<file path="src/rtl/game_round_ctrl.sv">
// game_round_ctrl
// Match sequencer that sits above the physics engine. It paces the engine
// with a one-cycle update strobe per frame, requests an engine re-init
// before every rally, keeps both players' scores, holds a dead-time pause
// after each point and declares the match winner. It also owns the start
// and pause buttons.
module game_round_ctrl #(
    parameter int unsigned FRAME_DIV    = 833333,
    parameter int unsigned PAUSE_FRAMES = 60,
    parameter int unsigned WIN_SCORE    = 15,
    parameter int unsigned DIV_W        = 20
) (
    input  logic       clk,
    input  logic       rst,
    input  logic       start_btn,
    input  logic       pause_btn,
    input  logic       phys_valid,
    input  logic       phys_game_over,
    input  logic [1:0] phys_winner,
    output logic       phys_en,
    output logic       phys_reinit,
    output logic [3:0] p1_score,
    output logic [3:0] p2_score,
    output logic [1:0] last_point,
    output logic [1:0] match_winner,
    output logic [2:0] state_o,
    output logic       paused
);

    typedef enum logic [2:0] {
        IDLE       = 3'd0,
        REINIT     = 3'd1,
        PLAY       = 3'd2,
        POINT_WAIT = 3'd3,
        MATCH_OVER = 3'd4
    } state_t;

    localparam logic [DIV_W-1:0] DIV_LAST   = DIV_W'(FRAME_DIV - 1);
    localparam logic [7:0]       PAUSE_LOAD = 8'(PAUSE_FRAMES);
    localparam logic [3:0]       WIN        = 4'(WIN_SCORE);

    state_t           state_q, state_d;
    logic [DIV_W-1:0] div_q, div_d;
    logic [7:0]       wait_q, wait_d;
    logic [3:0]       p1_q, p1_d;
    logic [3:0]       p2_q, p2_d;
    logic [1:0]       last_q, last_d;
    logic [1:0]       winner_q, winner_d;
    logic             paused_q, paused_d;
    logic             phys_en_q, phys_en_d;

    logic             frame_tick;
    logic             point_hit;
    logic [3:0]       p1_inc;
    logic [3:0]       p2_inc;

    // Free-running frame divider; it only ever restarts on reset.
    always_comb begin
        frame_tick = (div_q == DIV_LAST);
        div_d      = frame_tick ? '0 : div_q + DIV_W'(1);
    end

    // Decode a usable point report and the saturated score candidates.
    always_comb begin
        point_hit = phys_valid && phys_game_over &&
                    ((phys_winner == 2'd1) || (phys_winner == 2'd2));
        p1_inc    = (p1_q == WIN) ? p1_q : p1_q + 4'd1;
        p2_inc    = (p2_q == WIN) ? p2_q : p2_q + 4'd1;
    end

    // Physics strobe is registered, so it lands the cycle after the tick.
    always_comb begin
        phys_en_d = frame_tick && (state_q == PLAY) && !paused_q;
    end

    // Next-state and match bookkeeping for the round sequencer.
    always_comb begin
        state_d  = state_q;
        wait_d   = wait_q;
        p1_d     = p1_q;
        p2_d     = p2_q;
        last_d   = last_q;
        winner_d = winner_q;
        paused_d = paused_q;

        case (state_q)
            IDLE: begin
                paused_d = 1'b0;
                if (start_btn) begin
                    p1_d     = 4'd0;
                    p2_d     = 4'd0;
                    last_d   = 2'd0;
                    winner_d = 2'd0;
                    state_d  = REINIT;
                end
            end

            REINIT: begin
                paused_d = 1'b0;
                state_d  = PLAY;
            end

            PLAY: begin
                if (point_hit) begin
                    // A point wins over a simultaneous pause press.
                    paused_d = 1'b0;
                    last_d   = phys_winner;
                    if (phys_winner == 2'd1) begin
                        p1_d = p1_inc;
                        if (p1_inc == WIN) begin
                            winner_d = 2'd1;
                            state_d  = MATCH_OVER;
                        end else begin
                            wait_d  = PAUSE_LOAD;
                            state_d = POINT_WAIT;
                        end
                    end else begin
                        p2_d = p2_inc;
                        if (p2_inc == WIN) begin
                            winner_d = 2'd2;
                            state_d  = MATCH_OVER;
                        end else begin
                            wait_d  = PAUSE_LOAD;
                            state_d = POINT_WAIT;
                        end
                    end
                end else if (pause_btn) begin
                    paused_d = ~paused_q;
                end
            end

            POINT_WAIT: begin
                paused_d = 1'b0;
                if (frame_tick) begin
                    if (wait_q == 8'd0) begin
                        state_d = REINIT;
                    end else begin
                        wait_d = wait_q - 8'd1;
                    end
                end
            end

            MATCH_OVER: begin
                paused_d = 1'b0;
                if (start_btn) begin
                    p1_d     = 4'd0;
                    p2_d     = 4'd0;
                    last_d   = 2'd0;
                    winner_d = 2'd0;
                    state_d  = REINIT;
                end
            end

            default: begin
                paused_d = 1'b0;
                state_d  = IDLE;
            end
        endcase
    end

    // State register; reset has priority over every input.
    always_ff @(posedge clk) begin
        if (rst) begin
            state_q   <= IDLE;
            div_q     <= '0;
            wait_q    <= 8'd0;
            p1_q      <= 4'd0;
            p2_q      <= 4'd0;
            last_q    <= 2'd0;
            winner_q  <= 2'd0;
            paused_q  <= 1'b0;
            phys_en_q <= 1'b0;
        end else begin
            state_q   <= state_d;
            div_q     <= div_d;
            wait_q    <= wait_d;
            p1_q      <= p1_d;
            p2_q      <= p2_d;
            last_q    <= last_d;
            winner_q  <= winner_d;
            paused_q  <= paused_d;
            phys_en_q <= phys_en_d;
        end
    end

    assign phys_en      = phys_en_q;
    assign phys_reinit  = (state_q == REINIT);
    assign p1_score     = p1_q;
    assign p2_score     = p2_q;
    assign last_point   = last_q;
    assign match_winner = winner_q;
    assign state_o      = state_q;
    assign paused       = paused_q;

endmodule

</file>
<file path="config.mk">
export PLATFORM = asap7
export DESIGN_NAME = game_round_ctrl
export DESIGN_NICKNAME = d
export VERILOG_FILES = /design/src/rtl/game_round_ctrl.sv
export SDC_FILE = /design/constraint.sdc
export NUM_CORES = 1
export LEC_CHECK = 0
export BUFFER_PORTS_ARGS = -buffer_cell BUFx2_ASAP7_75t_R
export CAP_MARGIN = 25
export CORE_UTILIZATION = 52
export CORNER = TC
export DETAILED_ROUTE_END_ITERATION = 7
export GPL_ROUTABILITY_DRIVEN = 0
export PLACE_DENSITY_LB_ADDON = 0.05
export REMOVE_ABC_BUFFERS = 1
export SLEW_MARGIN = 10
export SYNTH_ARGS = -nofsm -noshare
export SYNTH_HDL_FRONTEND = slang
export SYNTH_SLANG_ARGS = --single-unit
</file>
<file path="constraint.sdc">
# times in ps, capacitances in fF
create_clock -name clk -period 330 [get_ports clk]
set_input_delay 66 -clock clk [delete_from_list [all_inputs] [get_ports clk]]
set_output_delay 66 -clock clk [all_outputs]
set_load 5 [all_outputs]
</file>
==> results.txt, run 1 <==
post-CTS setup buffers = 0
startpoint class of the critical path = register
syn avg cell area = 0.125 um^2
CORE AREA = 66.9 um^2
DRT Pass-1 Iters = 4
Layout area overhead = 12.8%
CTS H-tree lvls = 2
Cell Area, Synth = 35.7 um^2
ANT cells = 0
CTS tree = built
clk slew on worst S/H paths = 42 ps
M3 WL = 324 um
routed len/inst = 1.71 um
most frequent cells in the layout = DFFHQNx1, INVx1, BUFx2
r2r worst-path depth = 5
largest net degree at the start of global routing = 17
I/O Pins = 26
initial core utilization = 53.4%
Finished Core Util = 60.2%
CP Max Fanout = 9
Antenna Violating Nets Remaining = 0
Seq/Total Area, Yosys = 36.7%
CTS buffer count = 5
Clock Path Buffers = 2
TritonCTS Sinks = 45
start point of the critical path = div_q[4]$_SDFF_PP0_
clock power share = 19.8%
DRC viols = 0
Placed Area = 39.5 um^2
Syn Inst Count = 285
commonest non-fill, non-tap cell in the layout = DFFHQNx1
M2 Wirelength = 264 um
CP arrival = 350 ps
HPWL Detailed = 486 um
VDD IR max = 3.02 mV
GRT Total Usage = 7.54%
Slew Viols, Final = 0
hold_buf cts = 0
CP cell instances = OR5x1, OR4x1, OR5x1, XNOR2x1, AND2x4
via/cell ratio = 6.98
CP Capture Type = register
WL M4 = 37 um
Slew headroom = 65.4%
clock root buffer = BUFx2
setup TNS = 0 ps
fill cell count = 371
Die Y = 10.3 um
Layout Nets = 326
Power Dens Cells = 11400 nW/um^2
sw power = 0.000169 W
combinational power share = 36.9%
Die Wd = 10.3 um
switching share of power = 36.7%
slowest CP cell = OR4x1
Synth area leader = DFFHQNx1
drt total wl = 647 um
Hold Crit Class = in2reg
power share of the sequential group = 43.3%
Worst path most repeated cell = OR5x1
Clk Latency, worst-skew pair = 55 ps
Site Rows = 30
I/O Buffers = 25
vias post-DR = 2644
P_leak = 35.9 nW
share of layout cells above drive strength 1 = 28.8%
Synth cell types = 32
worst reg2reg startpoint = div_q[4]$_SDFF_PP0_
period utilization = 91.6%
kind of critical path = reg2reg
first-pass GRT wire length = 1080 um
internal power = 0.000291 W
Final Hold Viols = 0
Least-Margin Pin Slew = 111 ps
WHS Endpoint = p1_score[3]$_SDFFE_PP0P_
post-route cell area = 40.3 um^2
drt first-iter violations = 49
Fin Hold WS = 45.3 ps
total grt overflow = 0
#FFs+latches synth = 45
Worst Path Required = 378 ps
RSZ-0062 raised after global routing = false
hold-critical path depth = 3
Synth top area share = 36.7%
Setup Skew = 5.95 ps
cts repair resizes = 0
die area = 106 um^2
register-to-register setup slack = 28 ps
vias in the first global route = 2416
Peak Freq = 3.31 GHz
minimum clock period after layout = 302 ps
outcome = complete, no violations
CP max stage delay = 68 ps
Crit Reg-Reg Endpoint = div_q[19]$_SDFF_PP0_
max_cap viols = 0
number of synthesis warnings = 1
Hold Startpoint = start_btn
ranking of synthesized cells by area = DFFHQNx1, AND3x1, NAND2x1
# setup viols final = 0
## Yosys cell counts
library cell / n
AO31x2: 1
OAI21x1: 7
OR4x1: 8
OR2x2: 8
AND2x2: 15
AO32x1: 2
XOR2x2: 3
AOI221x1: 1
AOI211x1: 6
OA211x2: 9
NOR3x1: 1
OR5x1: 10
OR3x1: 16
INVx2: 3
AND4x1: 11
AND2x4: 1
BUFx2: 11
AO21x1: 10
OA21x2: 2
AND5x1: 6
XNOR2x1: 1
BUFx6f: 1
OA222x2: 1
AOI21x1: 6
NOR2x1: 17
AO221x1: 2
XNOR2x2: 3
NAND2x1: 17
DFFHQNx1: 45
NAND3x1: 1
INVx1: 32
AND3x1: 28
## flip-flops by register name, indices dropped and copies added, names as in the netlist
| register | flops |
|---|---|
| match_winner | 2 |
| div_q | 20 |
| p1_score | 4 |
| paused | 1 |
| state_o | 3 |
| phys_en | 1 |
| p2_score | 4 |
| wait_q | 8 |
| last_point | 2 |
## stage by stage
stage | setup WS [ps] | power [W] | cells
after detailed placement | 28.3 | 0.000376 | 371
after global routing | 20.5 | 0.000474 | 379
final | 27.7 | 0.000459 | 379
after floorplan | 24.3 | 0.000340 | 273
after global placement | 30.0 | 0.000376 | 371
after CTS | 28.9 | 0.000462 | 379
## worst max-delay path by stage
stage	endpoint	slack, ps
finish	div_q[19]$_SDFF_PP0_	28
global route	div_q[19]$_SDFF_PP0_	20
CTS	div_q[19]$_SDFF_PP0_	29
detailed placement	p1_score[0]$_SDFFE_PP0P_	28
global placement	p1_score[0]$_SDFFE_PP0P_	30
floorplan	div_q[19]$_SDFF_PP0_	24
## cell families after synthesis
logic type / synth area share, %
and+or+nand+nor: 36.7
AOI/OAI and AO/OA: 16.3
buffers and inverters: 7.06
DFF: 36.7
xor gates and xnor gates: 3.18
## layout make-up
type / count / area (um^2) / area share (%)
timing repair buffer: 38 / 2.96 / 7.35
sequential: 45 / 13.1 / 32.6
multi-input combinational: 193 / 20.1 / 49.8
inverter: 35 / 1.57 / 3.91
clock buffer: 8 / 0.802 / 1.99
tap: 60 / 1.75 / 4.34
## per-layer routing
metal	global-route usage, %	part of all wire, %
M4	2.17	5.7
M2	16.6	41
M3	15.7	50
M7	0	0
M6	0	0
M5	2.06	3.1
## worst max-delay path, delay by kind of cell, from the launching register on
kind | cells | cell delay, ps
flops | 1 | 60
xor+xnor | 1 | 17
simple gates | 4 | 217
## power by group through the flow
stage	clock network, W	registers [W]	logic, W
2_1_floorplan	0	0.000207	0.000132
6_report	0.0000908	0.000199	0.000170
5_1_grt	0.0000963	0.000200	0.000177
3_5_place_dp	0	0.000207	0.000169
4_1_cts	0.0000930	0.000199	0.000170
3_3_place_gp	0	0.000207	0.000169
No activity file was read; power rests on OpenSTA's default activity.
==> run 2, diff against run 1 <==
--- a/config.mk
+++ b/config.mk
@@ -6,12 +6,13 @@
 export NUM_CORES = 1
 export LEC_CHECK = 0
 export BUFFER_PORTS_ARGS = -buffer_cell BUFx2_ASAP7_75t_R
-export CAP_MARGIN = 25
-export CORE_UTILIZATION = 52
+export CAP_MARGIN = 15
+export CORE_UTILIZATION = 35
 export CORNER = TC
 export DETAILED_ROUTE_END_ITERATION = 7
 export GPL_ROUTABILITY_DRIVEN = 0
 export PLACE_DENSITY_LB_ADDON = 0.05
+export RECOVER_POWER = 50
 export REMOVE_ABC_BUFFERS = 1
 export SLEW_MARGIN = 10
 export SYNTH_ARGS = -nofsm -noshare
==> run 2 against run 1 <==
Combinational power barely moved. Clock skew fell by 0.61 ps. Global-route usage fell by 1.4 points. Largest cell class unchanged.
==> results.txt, run 2 (synthesis results as in run 1) <==
outcome = complete, no violations
routed len/inst = 1.80 um
register-to-register setup slack = 21 ps
largest reg by FF count = div_q
CORE AREA = 100 um^2
CTS tree = built
power share of the sequential group = 43.1%
M2 usage = 15.1%
clk slew on worst S/H paths = 42 ps
Clk Latency, worst-skew pair = 57 ps
setup TNS = 0 ps
startpoint class of the critical path = register
vias in the first global route = 2577
clock root buffer = BUFx2
# setup viols final = 0
M4 usage = 1.57%
switching share of power = 37.1%
Largest regs = div_q (20), wait_q (8)
Antenna Violating Nets Remaining = 0
Worst Path Required = 379 ps
CP arrival = 358 ps
Power Dens Cells = 11400 nW/um^2
Setup Skew = 5.33 ps
minimum clock period after layout = 309 ps
HPWL Detailed = 542 um
GRT Total Usage = 6.10%
Slew Viols, Final = 0
Worst path most repeated cell = OR5x1
max_cap viols = 0
r2r worst-path depth = 5
initial core utilization = 35.6%
I/O Pins = 26
Layout area overhead = 13.5%
cts repair resizes = 0
Layout Nets = 325
post-CTS setup buffers = 0
Cell Count Post-Placement = 384
CP max stage delay = 77 ps
ANT cells = 0
internal power = 0.000290 W
vias post-DR = 2615
I/O Buffers = 25
start point of the critical path = div_q[1]$_SDFF_PP0_
CP Capture Type = register
die area = 146 um^2
Slew headroom = 62.7%
Least-Margin Pin Slew = 119 ps
Final Hold Viols = 0
TritonCTS Sinks = 45
total grt overflow = 0
CTS buffer count = 5
Crit Reg-Reg Endpoint = div_q[19]$_SDFF_PP0_
slowest CP cell = DFFHQNx1
Site Rows = 37
P_leak = 35.5 nW
Finished Layout Cells = 392
DRT Pass-1 Iters = 3
worst reg2reg startpoint = div_q[1]$_SDFF_PP0_
hold_buf cts = 0
clock power share = 20.0%
Hold Crit Class = in2reg
CP cell instances = OR5x1, OR4x1, OR5x1, XNOR2x1, AND2x4
Die Y = 12.1 um
sw power = 0.000171 W
Die Wd = 12.1 um
drt first-iter violations = 47
setup slack after layout = 21.3 ps
CTS H-tree lvls = 2
period utilization = 93.5%
commonest non-fill, non-tap cell in the layout = DFFHQNx1
Fin Hold WS = 43.2 ps
share of layout cells above drive strength 1 = 27.7%
DP Worst Slack = 25.4 ps
largest net degree at the start of global routing = 17
drt total wl = 704 um
combinational power share = 36.9%
grt peak-use layer = M2
end point of the critical path = div_q[19]$_SDFF_PP0_
Clock Path Buffers = 2
Peak Freq = 3.24 GHz
M3 global-route usage = 11.7%
most frequent cells in the layout = DFFHQNx1, INVx1, BUFx2
max FFs per register = 20
DRC viols = 0
CP Max Fanout = 9
first-pass GRT wire length = 1200 um
RSZ-0062 raised after global routing = false
kind of critical path = reg2reg
via/cell ratio = 6.67
VDD IR max = 3.09 mV
==> run 2: per-stage QoR <==
step                power [W]  area (um^2)  util [%]
finish               0.000461         40.5      40.4
floorplan            0.000340         34.8         -
CTS                  0.000465         40.6      40.5
detailed placement   0.000378         39.8      39.7
global route         0.000479         40.5      40.4
global placement     0.000380         39.8      39.7
==> run 2: cell type report <==
class | count | area, um^2
sequential | 45 | 13.1
timing repair buffer | 37 | 2.86
clock buffer | 8 | 0.802
multi-input combinational | 193 | 20.1
tap | 74 | 2.16
inverter | 35 | 1.53
fill | 542 | 59.8
==> run 2: per-layer routing <==
metal  up-vias  routed length (um)
M7           -                   0
M6           0                   0
M5           0                  15
M4          24                  35
M3         104                 328
M2        1408                 325
M1        1079                   -
==> run 2: power by group through the flow <==
stage                     Combinational (W)   Clock, W  Sequential, W
after floorplan                    0.000132          0       0.000207
after global placement             0.000172          0       0.000208
after detailed placement           0.000170          0       0.000208
after CTS                          0.000171  0.0000943       0.000200
after global routing               0.000180  0.0000982       0.000200
final                              0.000170  0.0000922       0.000199
==> run 2: critical path: cells and delay by family (launching register included) <==
kind / cells / cell delay [ps]
XOR/XNOR: 1 / 17
flip-flops: 1 / 77
AND/OR/NAND/NOR: 4 / 206
==> run 2: worst min-delay path by stage <==
stage | cells past startpoint | from | to
after floorplan | 1 | last_point[1]$_SDFFE_PP0P_ | last_point[1]$_SDFFE_PP0P_
after global placement | 1 | wait_q[3]$_SDFFE_PP0P_ | wait_q[3]$_SDFFE_PP0P_
after detailed placement | 1 | last_point[1]$_SDFFE_PP0P_ | last_point[1]$_SDFFE_PP0P_
after CTS | 3 | start_btn | p1_score[3]$_SDFFE_PP0P_
after global routing | 3 | start_btn | p1_score[3]$_SDFFE_PP0P_
final | 3 | start_btn | p2_score[3]$_SDFFE_PP0P_
==> run 3, diff against run 2 <==
==> constraint.sdc (replaced) <==
# times in ps, capacitances in fF
create_clock -name clk -period 270 [get_ports clk]
set_input_delay 54 -clock clk [delete_from_list [all_inputs] [get_ports clk]]
set_output_delay 54 -clock clk [all_outputs]
set_load 5 [all_outputs]
==> run 3 against run 2 <==
Sequential share of layout area decreased by 3.3 points. Flip-flop and latch count unchanged. Core utilization up 4.6 points. Global-route usage grew 0.22 points. Final area is 11% higher. Hold slack worse by 10 ps. Sequential power increased by 20%. The flow now finishes with violations (negative setup slack). First-iteration DRC count increased by 32%. Non-clock buffer count up 45. Maximum frequency grew 10%.
==> results.txt, run 3 (synthesis results as in run 1) <==
outcome = finished, violations left
failing checks = negative setup slack
clock root buffer = BUFx2
period utilization = 104%
CP arrival = 324 ps
WL M4 = 31 um
I/O Pins = 26
RSZ-0062 raised after global routing = true
post-route cell area = 45.2 um^2
setup slack after layout = -9.73 ps
setup TNS = -41.5 ps
routed len/inst = 1.74 um
switching share of power = 36.4%
CTS H-tree lvls = 2
vias in the first global route = 2702
Crit path max-delay family = simple AND/OR/NAND/NOR gates
VDD IR max = 3.94 mV
TritonCTS Sinks = 45
start point of the critical path = div_q[3]$_SDFF_PP0_
Slew headroom = 64.4%
slowest CP cell = DFFHQNx1
Layout Nets = 370
Clock Path Buffers = 2
Clk Latency, worst-skew pair = 57 ps
ANT cells = 0
CP max stage delay = 62 ps
worst reg2reg startpoint = div_q[3]$_SDFF_PP0_
power share of the sequential group = 39.0%
Layout area overhead = 26.4%
Placed Area = 43.5 um^2
Hold Startpoint = start_btn
Die Y = 12.1 um
M3 WL = 360 um
Power Dens Cells = 13500 nW/um^2
Setup Skew = 5.15 ps
share of layout cells above drive strength 1 = 38.6%
Slew Viols, Final = 0
largest net degree at the start of global routing = 18
Largest regs = div_q (20), wait_q (8)
CP Max Fanout = 5
first-pass GRT wire length = 1220 um
total grt overflow = 0
via/cell ratio = 6.38
DRC viols = 0
Peak Freq = 3.57 GHz
hold_buf cts = 0
Final Hold Viols = 0
max_cap viols = 0
most frequent cells in the layout = BUFx3, DFFHQNx1, BUFx2
die area = 146 um^2
Die Wd = 12.1 um
sw power = 0.000222 W
# setup viols final = 9
Least-Margin Pin Slew = 114 ps
Finished Layout Cells = 437
internal power = 0.000388 W
fill cell count = 566
P_leak = 44.2 nW
kind of critical path = reg2reg
area occupied by registers = 13.1 um^2
area of the multi-input gates = 20.5 um^2
clock power share = 18.6%
Antenna Violating Nets Remaining = 0
final total power = 0.000610 W
drt first-iter violations = 62
I/O Buffers = 25
clk slew on worst S/H paths = 43 ps
drt total wl = 761 um
M2 Wirelength = 353 um
Fin Hold WS = 32.9 ps
commonest non-fill, non-tap cell in the layout = BUFx3
HPWL Detailed = 590 um
CTS tree = built
largest reg by FF count = div_q
CP Capture Type = register
combinational power share = 42.4%
startpoint class of the critical path = register
Site Rows = 37
minimum clock period after layout = 280 ps
initial core utilization = 35.6%
Hold Crit Class = in2reg
DRT Pass-1 Iters = 2
CP cell instances = OR5x1, OR4x1, BUFx6f, OR3x1, NAND2x1, AND3x1
CORE AREA = 100 um^2
CTS buffer count = 5
Critical path buffers and inverters = 1
Worst Path Required = 314 ps
max FFs per register = 20
GRT Total Usage = 6.32%
vias post-DR = 2790
Cell Count Post-Placement = 424
[run 3: changes by cell type in the layout (fill, tap and decap cells not counted), moves of 3 or more]
cell    previous run  this run
INVx2              0         3
BUFx3             11        48
INVx1             35        32
BUFx6f             0         5
BUFx2             31        34
[run 3: per-stage QoR]
step           setup WS [ps]  util (%)
2_1_floorplan          -35.7         -
3_3_place_gp           -6.74      43.3
3_5_place_dp           -8.59      43.3
4_1_cts                -9.66      44.7
5_1_grt                -17.4      45.0
6_report               -9.73      45.0
[run 3: final cells by class]
cell class | instances | share of cell area [%]
inverters | 35 | 3.49
repair buffers | 82 | 15.6
multi-input cells | 193 | 45.3
clock buffers | 8 | 1.78
well taps | 74 | 4.78
flip-flops and latches | 45 | 29.1
[run 3: worst reg2reg max path, stage delays in order (launching register included)]
cell and delay, ps:
DFFHQNx1 62, OR5x1 57, OR4x1 51, BUFx6f 26, OR3x1 34, NAND2x1 14, AND3x1 25
[run 3: power groups by stage]
stage | Combinational, W | Sequential [W] | Clock, W
4_1_cts | 0.000257 | 0.000238 | 0.000117
5_1_grt | 0.000271 | 0.000239 | 0.000122
3_3_place_gp | 0.000248 | 0.000249 | 0
3_5_place_dp | 0.000248 | 0.000249 | 0
2_1_floorplan | 0.000162 | 0.000253 | 0
6_report | 0.000259 | 0.000238 | 0.000113
[run 3: worst paths after layout]
| check | slack (ps) | endpoint | cells after the start |
|---|---|---|---|
| max | -10 | div_q[17]$_SDFF_PP0_ | 6 |
| min | 33 | p2_score[3]$_SDFFE_PP0P_ | 3 |
| max reg2reg | -10 | div_q[17]$_SDFF_PP0_ | 6 |
| min reg2reg | 59 | last_point[1]$_SDFFE_PP0P_ | 1 |
[run 3: repair_timing]
action                     in CTS  in global routing
pin swaps                       5                  1
setup endpoints to repair      15                 25
setup buffers                   3                  1
cloned                          0                  1
gates resized for setup         2                  8
[run 3: per-layer routing]
layer	global-route usage [%]	vias up	share of wire, %
M1	-	1166	-
M7	0	-	0
M3	12.4	85	47
M6	0	0	0
M2	15.3	1518	46
M4	1.59	21	4.1
M5	1.45	0	2.1
